--- config.mk ---
export PLATFORM = ihp-sg13g2
export DESIGN_NAME = bit_stream_serializer
export DESIGN_NICKNAME = d
export VERILOG_FILES = /design/src/rtl/bit_stream_serializer.sv
export SDC_FILE = /design/constraint.sdc
export NUM_CORES = 1
export LEC_CHECK = 0
export BUFFER_PORTS_ARGS = -buffer_cell sg13g2_buf_2
export CAP_MARGIN = 20
export CORE_MARGIN = 25
export CORE_UTILIZATION = 60
export CTS_CLUSTER_DIAMETER = 100
export DETAILED_ROUTE_END_ITERATION = 10
export GPL_TIMING_DRIVEN = 0
export HOLD_SLACK_MARGIN = 0.12
export PLACE_DENSITY = 0.92
export SETUP_SLACK_MARGIN = 0.1
export SYNTH_ARGS = -nofsm -noshare
export SYNTH_HDL_FRONTEND = slang
export SYNTH_SLANG_ARGS = --single-unit
--- constraint.sdc ---
create_clock -name clk -period 3.7 [get_ports clk]
set_input_delay 0 -clock clk [delete_from_list [all_inputs] [get_ports clk]]
set_output_delay 0 -clock clk [all_outputs]
set_load 0.1 [all_outputs]
--- src/rtl/bit_stream_serializer.sv ---
// Bit stream serializer: buffers parallel words of programmable length in a
// small FIFO and shifts each one out MSB-first as a (d, valid) serial stream.
// Downstream can stall the shifter; flush drops everything except words_sent.
module bit_stream_serializer #(
    parameter int WIDTH = 8,
    parameter int DEPTH = 4,
    parameter int LW    = 4
) (
    input  logic             clk,
    input  logic             rst,
    input  logic [WIDTH-1:0] in_data,
    input  logic [LW-1:0]    in_len,
    input  logic             in_valid,
    output logic             in_ready,
    input  logic             stall,
    input  logic             flush,
    output logic             out_d,
    output logic             out_valid,
    output logic             busy,
    output logic [15:0]      words_sent
);

    localparam int AW = $clog2(DEPTH);
    localparam int CW = AW + 1;
    localparam int EW = LW + WIDTH;

    localparam logic [LW-1:0] WIDTH_L = LW'(WIDTH);
    localparam logic [CW-1:0] DEPTH_C = CW'(DEPTH);

    localparam logic [0:0] ST_IDLE  = 1'b0;
    localparam logic [0:0] ST_SHIFT = 1'b1;

    // FIFO storage: each entry is {effective length, data}
    logic [EW-1:0] mem_q [DEPTH];

    logic [AW-1:0]    wr_ptr_q, wr_ptr_d;
    logic [AW-1:0]    rd_ptr_q, rd_ptr_d;
    logic [CW-1:0]    count_q, count_d;
    logic [0:0]       state_q, state_d;
    logic [WIDTH-1:0] shreg_q, shreg_d;
    logic [LW-1:0]    bits_left_q, bits_left_d;
    logic [15:0]      words_sent_q, words_sent_d;
    logic             in_ready_q, in_ready_d;

    logic [LW-1:0]    in_len_eff;
    logic [EW-1:0]    head;
    logic [LW-1:0]    head_len;
    logic [WIDTH-1:0] head_data;
    logic             push;
    logic             pop;
    logic             shifting;
    logic             word_done;
    logic             mem_we;

    // Handshake, pop decision and next-state for FIFO, shifter and counters
    always_comb begin
        in_len_eff = (in_len == '0 || in_len > WIDTH_L) ? WIDTH_L : in_len;
        head       = mem_q[rd_ptr_q];
        head_len   = head[EW-1:WIDTH];
        head_data  = head[WIDTH-1:0];

        push      = in_valid && in_ready_q;
        shifting  = (state_q == ST_SHIFT) && !stall;
        word_done = shifting && (bits_left_q == LW'(1));
        // A pop either starts from IDLE or chains directly onto a completing word
        pop       = !stall && (count_q != '0) && ((state_q == ST_IDLE) || word_done);
        mem_we    = push && !rst && !flush;

        wr_ptr_d     = wr_ptr_q;
        rd_ptr_d     = rd_ptr_q;
        count_d      = count_q;
        state_d      = state_q;
        shreg_d      = shreg_q;
        bits_left_d  = bits_left_q;
        words_sent_d = words_sent_q;

        if (push) begin
            wr_ptr_d = wr_ptr_q + AW'(1);
        end
        if (pop) begin
            rd_ptr_d = rd_ptr_q + AW'(1);
        end
        case ({push, pop})
            2'b10:   count_d = count_q + CW'(1);
            2'b01:   count_d = count_q - CW'(1);
            default: count_d = count_q;
        endcase

        if (word_done) begin
            words_sent_d = words_sent_q + 16'd1;
        end

        if (pop) begin
            // Left-align the word so its MSB sits at the shift-out position
            shreg_d     = head_data << (WIDTH_L - head_len);
            bits_left_d = head_len;
            state_d     = ST_SHIFT;
        end else if (shifting) begin
            shreg_d     = shreg_q << 1;
            bits_left_d = bits_left_q - LW'(1);
            if (word_done) begin
                state_d = ST_IDLE;
            end
        end

        if (rst || flush) begin
            wr_ptr_d    = '0;
            rd_ptr_d    = '0;
            count_d     = '0;
            state_d     = ST_IDLE;
            shreg_d     = '0;
            bits_left_d = '0;
            // Flush keeps the statistics; only reset clears them
            words_sent_d = rst ? 16'd0 : words_sent_q;
        end

        // Ready follows the post-edge occupancy, so a pop while full reopens next cycle
        in_ready_d = (count_d != DEPTH_C);
    end

    // FIFO write port
    always_ff @(posedge clk) begin
        if (mem_we) begin
            mem_q[wr_ptr_q] <= {in_len_eff, in_data};
        end
    end

    // State registers
    always_ff @(posedge clk) begin
        wr_ptr_q     <= wr_ptr_d;
        rd_ptr_q     <= rd_ptr_d;
        count_q      <= count_d;
        state_q      <= state_d;
        shreg_q      <= shreg_d;
        bits_left_q  <= bits_left_d;
        words_sent_q <= words_sent_d;
        in_ready_q   <= in_ready_d;
    end

    // Output decode; out_d is forced low outside SHIFT
    always_comb begin
        in_ready   = in_ready_q;
        out_d      = (state_q == ST_SHIFT) && shreg_q[WIDTH-1];
        out_valid  = (state_q == ST_SHIFT) && !stall;
        busy       = (count_q != '0) || (state_q == ST_SHIFT);
        words_sent = words_sent_q;
    end

endmodule

== Word-level counts from Yosys, hierarchy flattened ==
Memory sizes are Yosys's and may differ from the RTL's. A register that Yosys moved wholly into a read port is not among the register bits.
Cells that the tools add are included.
W data, S select, Z words.

* Bitwise logic cells: 1
* Shifts and indexed selects: 1
* Mux-type cells: 17
* Reduce and logical (&&, ||, !) cells: 22
* Divide/modulo/power cells: 0
* $lt $le $gt $ge: 1
* Multipliers: 0
* Equality and inequality tests: 5
* $add $sub $neg: 7

{| class="wikitable"
|+ Operators with widths
! kind !! number
|-
| $mux W16 || 3
|-
| $add A16 B1 Y16 const B || 1
|-
| $mux W8 || 2
|-
| $mux W4 || 3
|-
| $logic_and A1 B1 Y1 || 8
|-
| $shl A8 B4 Y8 || 1
|-
| $pmux W3 S2 || 1
|-
| $reduce_bool A2 Y1 || 3
|-
| $mux W1 || 5
|-
| $add A2 B1 Y2 const B || 2
|-
| $eq A4 B1 Y1 const B || 1
|-
| $gt A4 B4 Y1 const B || 1
|-
| $logic_not A4 Y1 || 1
|-
| $logic_or A1 B1 Y1 || 4
|-
| $mux W2 || 2
|-
| $reduce_and A2 Y1 || 2
|-
| $sub A4 B1 Y4 const B || 1
|-
| $sub A4 B4 Y4 const A || 1
|-
| $add A3 B1 Y3 const B || 1
|-
| $logic_not A1 Y1 || 3
|-
| $mux W3 || 1
|-
| $ne A3 B3 Y1 const B || 1
|-
| $reduce_bool A3 Y1 || 1
|-
| $sub A3 B1 Y3 const B || 1
|-
| 4 further kinds || 4
|}

* Bits in registers: 37
* Memories kept: 1
* Bits in latches: 0
* Memory bits (writable): 48
* Output and inout port bits: 20
* Word-level logic and storage cells: 63
* Bits in read-only memories: 0

{| class="wikitable"
|+ Memories
! memory !! depth !! bits a word !! rd ports !! clocked after Yosys merged registers in !! wr ports !! RTL line !! source
|-
| mem_q || 4 || 12 || 1 || 1 || 1 || 34 || <nowiki>logic [EW-1:0] mem_q [DEPTH];</nowiki>
|}

== Longest topological paths before layout ==
Gate-level depths: netlist (run 1).

* Depth after elaboration: 9
* Mapped depth: 9

== Worst setup path before layout (run 1) ==
OpenSTA, ideal clock, no wires.

* Path type: register -> register
* Start: reg state_q
* End: reg words_sent_q[15], in the netlist words_sent[15]
* Data arrival time: 1.482 ns
* Path buffers: 0
* Period minus slack after synthesis: 1.604 ns
* Slack: 2.096 ns
* Cell stages (with the launch flop): 7
* Setup time: 0.122 ns
* Data required time: 3.578 ns
* Cells stage by stage: dfrbpq_1 > nor2b_2 > nand4_1 > nor4_2 > nand4_1 > xor2_1 > nor2_2

* Word-level cells in the longest chain between the ends: 4

{| class="wikitable"
|+ Ends and longest elaborated chain
! what !! RTL line !! source
|-
| start: declaration || 39 || <nowiki>logic [0:0] state_q, state_d;</nowiki>
|-
| start signal: assignment || 133 || <nowiki>state_q <= state_d;</nowiki>
|-
| $logic_and A1 B1 Y1 || - ||
|-
| named net out_valid || 18 || <nowiki>output logic out_valid,</nowiki>
|-
| $logic_and A1 B1 Y1 || 64 || <nowiki>word_done = shifting && (bits_left_q == LW'(1));</nowiki>
|-
| $reduce_bool A2 Y1 (no source line) || - ||
|-
| $reduce_and A2 Y1 (no source line) || - ||
|-
| end signal: assignment || 136 || <nowiki>words_sent_q <= words_sent_d;</nowiki>
|-
| end: declaration || 42 || <nowiki>logic [15:0] words_sent_q, words_sent_d;</nowiki>
|}

The timed path passes the listed nets, and every way through them passes these cells.
A chain may end at the register's enable or synchronous reset.

==> results of run 1 <==
stage by stage:
step	std cells	instance area [um2]	worst slack, ps	utilization
2_1_floorplan	482	8680	2100	-
3_3_place_gp	517	9000	2310	0.689
3_5_place_dp	532	9110	1650	0.697
4_1_cts	577	9860	1630	0.755
5_1_grt	577	9860	1550	0.755
6_report	577	9860	1630	0.755
placed cells by master, fill, tap and decap left out, types with 2 or more instances in the layout:
cell type | synthesis | layout
buf_8 | 3 | 19
dlygate4sd3_1 | 0 | 19
or2_1 | 3 | 3
nand4_1 | 9 | 9
a221oi_1 | 3 | 3
nand3_1 | 11 | 11
and3_1 | 2 | 2
mux2_1 | 38 | 38
and2_1 | 10 | 10
nor2_1 | 36 | 36
buf_2 | 6 | 41
nand2_1 | 24 | 24
a21oi_1 | 17 | 17
inv_1 | 15 | 24
xor2_1 | 12 | 12
o21ai_1 | 24 | 24
buf_1 | 11 | 26
nor2_2 | 3 | 3
tiehi | 1 | 87
nor4_1 | 2 | 2
nand2_2 | 2 | 2
or4_1 | 2 | 2
dfrbpq_1 | 87 | 87
a21o_1 | 4 | 4
xnor2_1 | 10 | 10
nand3b_1 | 2 | 2
nor2b_2 | 3 | 3
a22oi_1 | 9 | 9
buf_4 | 5 | 6
nor2b_1 | 3 | 3
mux4_1 | 16 | 16
nor3_1 | 14 | 14
nand2b_1 | 4 | 4
cell families after synthesis:
logic type      count (synthesis)
buf+inv                        41
simple gates                  133
mux                            54
xor+xnor                       22
flops                          87
compound gates                 58
other cells                     1
flip-flops by register name, summed over array words and instances, names as in the netlist, named ones only:
register,cells
count_q,3
bits_left_q,4
state_q,1
rd_ptr_q,2
in_ready,1
shreg_q,8
wr_ptr_q,2
words_sent,16
mem_q,48
power breakdown:
group	total (mW)	internal, mW	switching [mW]
registers	1.38	1.36	0.0243
clock network	0.577	0.333	0.243
logic	0.259	0.133	0.127
path summary, 6_finish.rpt:
check	startpoint	end	depth (start not counted)
hold reg to reg	mem_q[3][11]	mem_q[3][11]	2
setup / recovery	flip-flop	shreg_q[6]	10
setup reg to reg	flip-flop	shreg_q[6]	10
hold / removal	rst	words_sent[15]	3
timing repair:
action                     4_1_cts  5_1_grt
hold endpoints to repair        71        0
setup endpoints to repair        0        0
hold buffers                    19        0
setup buffers                    0        0
per-layer routing:
metal / GRT usage / part of all wire / up-vias
Metal5: 0 / 0 / -
Metal4: 0.00176 / 0.052 / 0
Metal3: 0.0983 / 0.39 / 120
Metal2: 0.196 / 0.56 / 1591
Metal1: - / - / 1754
final cells by class:
class,count,area share
plain buffers,26,0.0328
repair buffers,69,0.0747
multi-input cells,267,0.343
clock buffers,17,0.0397
clock inverters,9,0.00497
inverters,15,0.00828
flip-flops and latches,87,0.432
tie cells,87,0.0640
tightest hold or removal path: stages:
cell,delay [ps]
dlygate4sd3_1,350
buf_4,90
nor2_2,30
==> impl_summary.txt, run 1 <==
----------------------------------------------------
[Outcome]
  Result of the run ... finished with violations
  Failing checks ... fanout limit

[Die]
  Site Rows ... 30
  Number of well taps ... 0
  Placeable core region ... between 10000 and 15000 um2
  Die boundary width ... between 150 and 200 um
  Y dimension of the die ... between 150 and 200 um
  Die ar. ... 27500 um2
  IO Count ... 37
  Initial Utilization ... 0.617

[Synthesis]
  Cell area after technology mapping ... approximately 8100 um2
  Synth Register Bits ... 87
  Primary flip-flop cell chosen by synthesis mapping ... dfrbpq_1
  Synth top area cells ... dfrbpq_1 (53%), mux2_1 (8.6%), mux4_1 (7.6%)
  Library cells used by synthesis ... 37
  Commonest cells in the netlist ... dfrbpq_1 (87), mux2_1 (38), nor2_1 (36), nand2_1 (24), o21ai_1 (24)
  Dominant combinational cell family by area after synthesis ... multiplexers
  Largest area contributor in the netlist ... dfrbpq_1
  Share of the synthesized area in the top cell type ... 0.529
  Share of cell area taken by muxes after synthesis ... 0.161
  Sequential fraction of the synthesis area ... 0.529
  Post-synthesis simple-gate area fraction ... 0.147
  Complex-gate fraction of the synthesized area ... 0.0718
  Share of the synthesized netlist area taken by xor and xnor gates ... 0.0396
  Synth Area per Inst ... 20.4 um2
  Synthesized instance count ... 396
  Most numerous cell in the Yosys netlist ... dfrbpq_1
  Synth warnings ... 1

[Route]
  Metal3 wire len ... about 5.5 mm
  Number of vias per cell after detailed routing ... around 6
  Routed Antenna Nets ... 0
  WL Metal4 ... 744 um
  Number of remaining DRC errors ... 0
  Via count ... roughly 3.5k
  Detailed-router iteration count before antenna repair ... 4
  Metal2 wire length ... 7.93 mm
  Final WL ... between 10 and 15 mm
  Wire length per cell after detailed routing ... ~25 um
  DRC violation total after the first TritonRoute iteration ... ~280

[Power and ir drop]
  Areal power density over the cells ... 225 nW/um2
  Reported leakage power ... about 270 nW
  Overall Power ... between 2 and 2.5 mW
  Maximum vdd ir drop ... ~0.0038 V

[Worst setup path]
  Crit path cell chain ... buf_8, buf_16, buf_1, mux4_1, buf_8, buf_1, mux4_1, nand2b_1, nand4_1, a21oi_1
  Worst path bufs/invs ... 5
  Critical-path maximum fanout ... 8
  Delay of the slowest cell on the worst path ... 410 ps
  Register-to-register setup slack ... 1630 ps
  Worst Path Class, Setup ... flip-flop to flip-flop
  CP Capture Type ... flip-flop
  Critical-path top delay cell ... mux4_1
  Data arrival at the endpoint of the critical path ... around 2300 ps
  Startpoint type of the worst setup path ... flip-flop
  CP delay by family, top ... buffers and inverters
  CP Data Required Time ... 3900 ps

[Timing]
  Max-fanout violation count ... 1
  Finish-stage setup viols ... 0
  Count of final max-slew check failures ... 0
  Slew headroom ... 0.825
  Tmin final ... 2070 ps
  Final worst-path cycle share ... 0.559
  Worst Skew ... ~2.9 ps
  Unrepaired setup endpoints after global routing ... no
  Min Hold Slack ... roughly 170 ps
  Sum of negative setup slack ... 0 ps
  Highest attainable clock frequency ... approximately 480 MHz
  Measured slew at the worst slew-check pin ... 439 ps
  Number of endpoints with negative hold slack in the final report ... 0

[Place]
  HPWL Detailed ... 10.5 mm
  Gp weighted congestion ... a little under 0.5
  Quantity of I/O buffers inserted on ports ... 35

[Min path]
  Tightest Hold Check Type ... input pin to flip-flop

[CTS]
  Clock Root Buffer ... buf_4
  Inserted Clock Buffers ... 17
  Total number of clock tree sinks ... 87
  Count of instances resized after the clock tree is built ... 0
  Number of H-tree levels ... 4
  Register clock-pin slew on the reported worst setup and hold paths ... 40 ps
  TritonCTS clock tree ... built
  Clk buf depth ... 2
  Insertion delay to the later sink of the worst-skew pair ... between 300 and 400 ps

[Global route]
  Number of global-route vias before repair ... 3553
  Wire length of the first global-routing pass ... around 23 mm
  Pin count of the biggest net entering global routing ... 17
  Overall global routing resource usage ... 0.0712
  Number of antenna violations at the first check in global routing ... 0
  Aggregate global routing overflow ... 0

[Final layout]
  Relative area change from synthesis to final layout ... 22.4%
  Reg area ... between 4000 and 5000 um2
  Number of inserted diodes ... 0
  Layout cell share with drive strength beyond 1 ... 0.135
  Number of filler instances in the final layout ... roughly 540
  Final-stage net count ... slightly below 600
  Area of the multi-input gates ... 3390 um2

[Job]
  Maxcap violations ... 0

----------------------------------------------------
Power figures use the tool's default switching activity.
==> inputs of run 2 (changes only) <==
--- a/config.mk
+++ b/config.mk
@@ -5,6 +5,7 @@
 export SDC_FILE = /design/constraint.sdc
 export NUM_CORES = 1
 export LEC_CHECK = 0
+export ABC_AREA = 1
 export BUFFER_PORTS_ARGS = -buffer_cell sg13g2_buf_2
 export CAP_MARGIN = 20
 export CORE_MARGIN = 25
@@ -13,7 +14,7 @@
 export DETAILED_ROUTE_END_ITERATION = 10
 export GPL_TIMING_DRIVEN = 0
 export HOLD_SLACK_MARGIN = 0.12
-export PLACE_DENSITY = 0.92
+export PLACE_DENSITY = 0.91
 export SETUP_SLACK_MARGIN = 0.1
 export SYNTH_ARGS = -nofsm -noshare
 export SYNTH_HDL_FRONTEND = slang
==> constraint.sdc (replaced) <==
create_clock -name clk -period 2 [get_ports clk]
set_input_delay 0 -clock clk [delete_from_list [all_inputs] [get_ports clk]]
set_output_delay 0 -clock clk [all_outputs]
set_load 0.1 [all_outputs]
==> run 2 against run 1 <==
The run still ends with fanout limit unresolved. Via count up 28%. Sequential share of layout area down 2.1 points. Sequential cell count unchanged. Critical path depth up 4. Final area up 5.1%. Largest cell class unchanged.
==> impl_summary.txt, run 2 <==
----------------------------------------------------
[Synthesis]
  Synth warnings ... 1 (unchanged)
  Share of the synthesized area in the top cell type ... 0.502 (was 0.529)
  Primary flip-flop cell chosen by synthesis mapping ... dfrbpq_1 (unchanged)
  Cell area after technology mapping ... 8500 um2 (was 8060 um2)
  Synth Register Bits ... 87 (unchanged)
  Library cells used by synthesis ... 33 (was 37)
  Commonest cells in the netlist ... nand2_1 (168), dfrbpq_1 (87), o21ai_1 (57), a21oi_1 (38), inv_1 (38) (was dfrbpq_1 (87), mux2_1 (38), nor2_1 (36), nand2_1 (24), o21ai_1 (24))
  Synth top area cells ... dfrbpq_1 (50%), nand2_1 (14%), o21ai_1 (6.1%) (was dfrbpq_1 (53%), mux2_1 (8.6%), mux4_1 (7.6%))
  Largest area contributor in the netlist ... dfrbpq_1 (unchanged)
  Most numerous cell in the Yosys netlist ... nand2_1 (was dfrbpq_1)
  Synthesized instance count ... 575 (was 396)
  Synth Area per Inst ... 14.8 um2 (was 20.4 um2)
  Sequential fraction of the synthesis area ... 0.502 (was 0.529)

[Power and ir drop]
  Power Internal ... 3.32 mW (was 1.82 mW)
  Relative contribution of the clock network to total power ... 0.258 (was 0.260)
  Part of the total power dissipated in combinational logic ... 0.120 (was 0.117)
  Portion of total power attributed to sequential cells ... 0.622 (was 0.623)
  Net switching component of the power ... 0.792 mW (was 0.394 mW)
  Maximum vdd ir drop ... 0.00519 V (was 0.00379 V)
  Reported leakage power ... 283 nW (was 266 nW)
  Overall Power ... 4.11 mW (was 2.22 mW)
  Switching Fraction ... 0.193 (was 0.178)
  Areal power density over the cells ... 397 nW/um2 (was 225 nW/um2)

[Worst setup path]
  Crit path cell chain ... buf_16, buf_4, inv_8, buf_8, buf_2, nand2_1, nand3_1, nand2_1, nand3_1, nor2b_2, nor2b_2, inv_2, nand3_1, a21oi_1 (was buf_8, buf_16, buf_1, mux4_1, buf_8, buf_1, mux4_1, nand2b_1, nand4_1, a21oi_1)
  Critical-path top delay cell ... dfrbpq_1 (was mux4_1)
  Delay of the slowest cell on the worst path ... 230 ps (was 410 ps)
  Register-to-register setup slack ... 230 ps (was 1630 ps)
  Critical Path Stages ... 14 (was 10)
  Critical-path maximum fanout ... 8 (unchanged)
  Startpoint type of the worst setup path ... flip-flop (unchanged)
  Worst Reg2Reg Path Length in Cells ... 14 (was 10)
  Worst R2R End ... shreg_q[6] (unchanged)
  CP endpoint ... shreg_q[6] (unchanged)
  Data arrival at the endpoint of the critical path ... 1980 ps (was 2270 ps)
  CP delay by family, top ... simple AND/OR/NAND/NOR gates (was buffers and inverters)
  CP Data Required Time ... 2210 ps (was 3900 ps)
  Cell repeated most along the worst path ... nand3_1
  Worst path bufs/invs ... 6 (was 5)
  Worst Path Class, Setup ... flip-flop to flip-flop (unchanged)
  CP Capture Type ... flip-flop (unchanged)

[Timing]
  Count of final max-slew check failures ... 0 (unchanged)
  Slew headroom ... 0.864 (was 0.825)
  Measured slew at the worst slew-check pin ... 341 ps (was 439 ps)
  Highest attainable clock frequency ... 565 MHz (was 483 MHz)
  Sum of negative setup slack ... 0 ps (unchanged)
  Finish-stage setup viols ... 0 (unchanged)
  Worst Skew ... 4.15 ps (was 2.92 ps)
  Number of endpoints with negative hold slack in the final report ... 0 (unchanged)
  Tmin final ... 1770 ps (was 2070 ps)
  Max-fanout violation count ... 1 (unchanged)
  Min Hold Slack ... 274 ps (was 166 ps)
  Unrepaired setup endpoints after global routing ... no (unchanged)
  Final worst-path cycle share ... 0.884 (was 0.559)

[Route]
  Number of vias per cell after detailed routing ... 5.80 (was 6.01)
  Wire length per cell after detailed routing ... 22.0 um (was 24.6 um)
  Final WL ... 16.8 mm (was 14.2 mm)
  Number of remaining DRC errors ... 0 (unchanged)
  Via count ... 4428 (was 3465)
  DRC violation total after the first TritonRoute iteration ... 328 (was 279)
  Routed Antenna Nets ... 0 (unchanged)
  Detailed-router iteration count before antenna repair ... 5 (was 4)

[Global route]
  Number of global-route vias before repair ... 4341 (was 3553)
  Aggregate global routing overflow ... 0 (unchanged)
  Pin count of the biggest net entering global routing ... 17 (unchanged)
  Overall global routing resource usage ... 0.0822 (was 0.0712)
  Number of antenna violations at the first check in global routing ... 0 (unchanged)
  Wire length of the first global-routing pass ... 27.0 mm (was 23.1 mm)

[Outcome]
  Failing checks ... fanout limit (unchanged)
  Result of the run ... finished with violations (unchanged)

[Job]
  Maxcap violations ... 0 (unchanged)

[Place]
  Quantity of I/O buffers inserted on ports ... 35 (unchanged)
  HPWL Detailed ... 12.9 mm (was 10.5 mm)
  Gp weighted congestion ... 0.497 (was 0.489)

[CTS]
  Clock Root Buffer ... buf_4 (unchanged)
  Total number of clock tree sinks ... 87 (unchanged)
  Inserted Clock Buffers ... 17 (unchanged)
  Number of H-tree levels ... 4 (unchanged)
  Post-CTS setup buffer count ... 0 (unchanged)
  TritonCTS clock tree ... built (unchanged)
  Clk buf depth ... 2 (unchanged)
  Insertion delay to the later sink of the worst-skew pair ... 340 ps (was 330 ps)
  Register clock-pin slew on the reported worst setup and hold paths ... 30 ps (was 40 ps)

[Final layout]
  Layout cell share with drive strength beyond 1 ... 0.147 (was 0.135)
  Reg with most FFs ... mem_q (unchanged)
  Most common cell after layout, fill and taps aside ... nand2_1
  Number of flip-flops in the largest register ... 48 (unchanged)
  Number of inserted diodes ... 0 (unchanged)
  Relative area change from synthesis to final layout ... 22.0% (was 22.4%)
  Utilization of the core after routing ... 0.746 (was 0.755)
  Number of filler instances in the final layout ... 634 (was 536)
  Final-stage net count ... 774 (was 587)
  Commonest non-fill, non-tap cells in the layout ... nand2_1 (168), dfrbpq_1 (87), tiehi (87) (was dfrbpq_1 (87), tiehi (87), buf_2 (41))

[Die]
  Die ar. ... 28600 um2 (was 27500 um2)
  IO Count ... 37 (unchanged)
  Die boundary width ... 169 um (was 166 um)
  Placeable core region ... 13900 um2 (was 13100 um2)
  Number of well taps ... 0 (unchanged)
  Initial Utilization ... 0.612 (was 0.617)
  Site Rows ... 31 (was 30)
  Y dimension of the die ... 169 um (was 166 um)

[Min path]
  Tightest Hold Check Type ... input pin to flip-flop (unchanged)

----------------------------------------------------
## run 2: changes by cell type after synthesis, moves of 12 or more
cell | before | now
inv_1 | 15 | 38
o21ai_1 | 24 | 57
xor2_1 | 12 | 0
nand2_1 | 24 | 168
mux4_1 | 16 | 0
nor2b_1 | 3 | 22
nand3_1 | 11 | 31
mux2_1 | 38 | 12
a21oi_1 | 17 | 38
## run 2: how the worst min path moves through the flow
stage          startpoint             end  slack [ps]  cells past startpoint
6_report       in_data[6]     mem_q[1][6]         270                      4
5_1_grt        in_data[6]     mem_q[1][6]         250                      4
4_1_cts        in_data[0]     mem_q[0][0]         250                      4
3_5_place_dp          rst  words_sent[15]         170                      2
3_3_place_gp          rst  words_sent[15]         170                      2
2_1_floorplan       flush      count_q[0]         140                      3
## run 2: final cells by class
type | count | area, um2 | share of cell area
clock inverters | 9 | 49.0 | 0.00473
clock buffers | 17 | 392 | 0.0378
repair buffers | 77 | 806 | 0.0777
plain buffers | 23 | 274 | 0.0264
inverters | 43 | 261 | 0.0252
multi-input cells | 421 | 3690 | 0.356
tie cells | 87 | 631 | 0.0609
flip-flops and latches | 87 | 4260 | 0.411
## run 2: cells by family (layout without fill, tap and decap cells)
family	Yosys count	count (layout)	share of synthesized area
and+or+nand+nor	310	310	0.301
AOI/OAI and AO/OA	97	97	0.105
DFF	87	87	0.502
buffers and inverters	66	169	0.0630
muxes	12	12	0.0256
xor gates and xnor gates	2	2	0.00342
other	1	87	0.000854
## run 2: worst reg2reg max path, stage delays in order (launching register included)
cell and delay, ps:
dfrbpq_1 230, buf_16 100, buf_4 120, inv_8 40
buf_8 70, buf_2 120, nand2_1 80, nand3_1 120
nand2_1 130, nand3_1 220, nor2b_2 100, nor2b_2 70
inv_2 40, nand3_1 100, a21oi_1 90
## run 2: power groups by stage
stage | sequential, mW | clock [mW] | combinational (mW)
after floorplan | 2.57 | 0 | 0.340
after global placement | 2.58 | 0 | 0.418
after detailed placement | 2.58 | 0 | 0.450
after CTS | 2.56 | 1.09 | 0.479
after global routing | 2.56 | 1.16 | 0.545
final | 2.56 | 1.06 | 0.492
## run 2: stage by stage
step                setup slack, ps  area, um2  instances
finish                          231      10400        764
global route                    127      10400        764
CTS                             174      10400        764
detailed placement             23.1       9610        719
global placement                641       9440        696
floorplan                       338       9120        661
## run 2: repair_timing
item,in CTS,in global routing
endpoints found under the setup margin,6,4
gates resized for setup,2,2
hold buffers,19,0
hold endpoints to repair,75,0
cloned,0,0
## run 2: per-layer routing
| metal | GRT usage | wire [um] |
|---|---|---|
| Metal2 | 0.227 | 9160 |
| Metal3 | 0.113 | 6550 |
| Metal4 | 0.00205 | 1110 |
| Metal5 | 0 | 0 |
==> inputs of run 3 (changes only) <==
--- a/config.mk
+++ b/config.mk
@@ -8,13 +8,15 @@
 export ABC_AREA = 1
 export BUFFER_PORTS_ARGS = -buffer_cell sg13g2_buf_2
 export CAP_MARGIN = 20
-export CORE_MARGIN = 25
-export CORE_UTILIZATION = 60
+export CELL_PAD_IN_SITES_DETAIL_PLACEMENT = 1
+export CELL_PAD_IN_SITES_GLOBAL_PLACEMENT = 2
+export CORE_UTILIZATION = 39
 export CTS_CLUSTER_DIAMETER = 100
 export DETAILED_ROUTE_END_ITERATION = 10
 export GPL_TIMING_DRIVEN = 0
 export HOLD_SLACK_MARGIN = 0.12
-export PLACE_DENSITY = 0.91
+export PLACE_DENSITY = 0.9
+export RECOVER_POWER = 25
 export SETUP_SLACK_MARGIN = 0.1
 export SYNTH_ARGS = -nofsm -noshare
 export SYNTH_HDL_FRONTEND = slang
==> run 3 against run 2 <==
The flow still finishes with violations (fanout limit). Worst setup slack improved by 30 ps. Clock power increased by 68%. Power increased by 17%. Global-route usage decreased by 0.63 points. First-iteration DRC count decreased by 42%. Utilization decreased by 24 points. Via count decreased by 6.3%. Clock skew increased by 3.8 ps. Sequential share of layout area decreased by 1.1 points. Highest routed layer unchanged.
==> impl_summary.txt, run 3 (same netlist as run 2, synthesis figures left out) <==
----------------------------------------------------
[Outcome]
  Result of the run ... finished with violations (unchanged)
  Failing checks ... fanout limit (unchanged)

[Timing]
  Final worst-path cycle share ... 0.870 (was 0.884)
  Count of final max-slew check failures ... 0 (unchanged)
  Measured slew at the worst slew-check pin ... 426 ps (was 341 ps)
  Highest attainable clock frequency ... 575 MHz (was 565 MHz)
  Sum of negative setup slack ... 0 ps (unchanged)
  Tmin final ... 1740 ps (was 1770 ps)
  Slew headroom ... 0.830 (was 0.864)
  Number of endpoints with negative hold slack in the final report ... 0 (unchanged)
  Max-fanout violation count ... 1 (unchanged)
  Worst Skew ... 7.91 ps (was 4.15 ps)
  Unrepaired setup endpoints after global routing ... no (unchanged)
  Finish-stage setup viols ... 0 (unchanged)

[Route]
  Number of vias per cell after detailed routing ... 5.45 (was 5.80)
  Routed Antenna Nets ... 0 (unchanged)
  Number of remaining DRC errors ... 0 (unchanged)
  Wire length per cell after detailed routing ... 23.6 um (was 22.0 um)
  Final WL ... 18.0 mm (was 16.8 mm)
  Via count ... 4150 (was 4428)
  DRC violation total after the first TritonRoute iteration ... 189 (was 328)
  Detailed-router iteration count before antenna repair ... 4 (was 5)

[Worst setup path]
  CP Capture Type ... flip-flop (unchanged)
  CP Data Required Time ... 2180 ps (was 2210 ps)
  Startpoint type of the worst setup path ... flip-flop (unchanged)
  CP endpoint ... shreg_q[6] (unchanged)
  Worst Path Class, Setup ... flip-flop to flip-flop (unchanged)
  Critical-path maximum fanout ... 8 (unchanged)
  Data arrival at the endpoint of the critical path ... 1920 ps (was 1980 ps)
  Worst R2R End ... shreg_q[6] (unchanged)
  Cell repeated most along the worst path ... nand2_1 (was nand3_1)
  Register-to-register setup slack ... 260 ps (was 230 ps)
  Critical-path top delay cell ... dfrbpq_1 (unchanged)
  Worst Reg2Reg Path Length in Cells ... 16 (was 14)
  Delay of the slowest cell on the worst path ... 200 ps (was 230 ps)
  Crit path cell chain ... buf_16, buf_2, inv_8, buf_8, buf_4, buf_4, buf_2, nand2_1, nor2b_1, nor2_1, nand2_1, nand2_1, nand2_1, nand3_1, nand3_1, a21oi_1 (was buf_16, buf_4, inv_8, buf_8, buf_2, nand2_1, nand3_1, nand2_1, nand3_1, nor2b_2, nor2b_2, inv_2, nand3_1, a21oi_1)

[Die]
  Site Rows ... 38 (was 31)
  Placeable core region ... 21100 um2 (was 13900 um2)
  Die boundary width ... 183 um (was 169 um)
  Die ar. ... 33300 um2 (was 28600 um2)
  Number of well taps ... 0 (unchanged)
  Initial Utilization ... 0.403 (was 0.612)
  Y dimension of the die ... 183 um (was 169 um)
  IO Count ... 37 (unchanged)

[Power and ir drop]
  Maximum vdd ir drop ... 0.00659 V (was 0.00519 V)
  Overall Power ... 4.83 mW (was 4.11 mW)
  Reported leakage power ... 632 nW (was 283 nW)
  Areal power density over the cells ... 453 nW/um2 (was 397 nW/um2)

[Global route]
  Pin count of the biggest net entering global routing ... 17 (unchanged)
  Aggregate global routing overflow ... 0 (unchanged)
  Wire length of the first global-routing pass ... 28.9 mm (was 27.0 mm)
  Number of antenna violations at the first check in global routing ... 0 (unchanged)
  Number of global-route vias before repair ... 4466 (was 4341)
  Overall global routing resource usage ... 0.0759 (was 0.0822)

[Place]
  Area of placed instances ... 9610 um2 (unchanged)
  Quantity of I/O buffers inserted on ports ... 35 (unchanged)
  Placed Cells ... 719 (unchanged)
  HPWL Detailed ... 14.0 mm (was 12.9 mm)
  Gp weighted congestion ... 0.453 (was 0.497)

[CTS]
  Total number of clock tree sinks ... 87 (unchanged)
  Clock Root Buffer ... buf_8 (was buf_4)
  Clk buf depth ... 2 (unchanged)
  Insertion delay to the later sink of the worst-skew pair ... 300 ps (was 340 ps)
  Number of H-tree levels ... 4 (unchanged)
  Register clock-pin slew on the reported worst setup and hold paths ... 30 ps (about the same)
  Post-CTS setup buffer count ... 0 (unchanged)
  TritonCTS clock tree ... built (unchanged)
  Inserted Clock Buffers ... 17 (unchanged)

[Final layout]
  Final-stage net count ... 772 (was 774)
  Post-layout instance area ... 10700 um2 (was 10400 um2)
  Reg with most FFs ... mem_q (unchanged)
  Number of flip-flops in the largest register ... 48 (unchanged)
  Number of filler instances in the final layout ... 1499 (was 634)
  Number of inserted diodes ... 0 (unchanged)
  Most common cell after layout, fill and taps aside ... nand2_1 (unchanged)
  Layout cell share with drive strength beyond 1 ... 0.121 (was 0.147)
  Relative area change from synthesis to final layout ... 25.4% (was 22.0%)
  Area of the multi-input gates ... 3700 um2 (was 3690 um2)
  Final standard cell count with taps included and fillers excluded ... 762 (was 764)
  Commonest non-fill, non-tap cells in the layout ... nand2_1 (167), dfrbpq_1 (87), tiehi (87) (was nand2_1 (168), dfrbpq_1 (87), tiehi (87))
  Reg area ... 4260 um2 (unchanged)
  Utilization of the core after routing ... 0.505 (was 0.746)

[Min path]
  Tightest Hold Check Type ... input pin to flip-flop (unchanged)
  Startpoint of the most critical hold path ... rst (was in_data[6])

[Job]
  Maxcap violations ... 0 (unchanged)

----------------------------------------------------
-- run 3: cell types whose count changed in the layout (fill, tap and decap cells not counted) --
cell	before	now
buf_1	23	44
buf_4	3	2
nand2_1	168	167
buf_16	1	17
nand2_2	11	12
dlygate4sd3_1	19	17
buf_2	53	32
buf_8	18	3
-- run 3: where the power goes --
group          total [mW]  switching, mW  internal [mW]
Sequential           2.56         0.0431           2.52
Combinational       0.488          0.300          0.187
Clock                1.78          0.567           1.21
-- run 3: worst min-delay path by stage --
stage                     depth (start not counted)        endpoint  slack (ps)
final                                             3  words_sent[15]         280
after global placement                            2  words_sent[15]         170
after global routing                              2       flip-flop         280
after CTS                                         3  words_sent[15]         220
after detailed placement                          2  words_sent[15]         170
after floorplan                                   3      count_q[0]         140
-- run 3: final cells by class --
| class | count | area share |
|---|---|---|
| plain buffers | 23 | 0.0254 |
| clock buffers | 17 | 0.0703 |
| clock inverters | 9 | 0.00460 |
| inverters | 43 | 0.0245 |
| multi-input cells | 421 | 0.347 |
| flip-flops and latches | 87 | 0.400 |
| tie cells | 87 | 0.0592 |
| repair buffers | 75 | 0.0693 |
-- run 3: critical path: cells and delay by family, from the launching register on --
| family | cells | cell delay (ps) |
|---|---|---|
| flops | 1 | 200 |
| simple gates | 8 | 610 |
| compound gates | 1 | 80 |
| buf+inv | 7 | 700 |
-- run 3: what timing repair did --
item | 4_1_cts | 5_1_grt
hold buffers | 17 | 0
hold endpoints to repair | 67 | 0
gates resized for setup | 2 | 5
endpoints found under the setup margin | 6 | 7
-- run 3: layer usage --
| metal | GRT usage | share of wire | wire [um] | up-vias |
|---|---|---|---|---|
| Metal1 | - | - | - | 2209 |
| Metal2 | 0.204 | 0.57 | 10200 | 1883 |
| Metal3 | 0.110 | 0.41 | 7340 | 58 |
| Metal4 | 0 | 0.024 | 423 | 0 |
| Metal5 | 0 | 0 | 0 | - |
-- run 3: per-stage QoR --
step	hold WS [ps]	setup slack (ps)
floorplan	140	338
global placement	174	578
detailed placement	173	-13.0
CTS	223	135
global route	282	103
finish	278	261
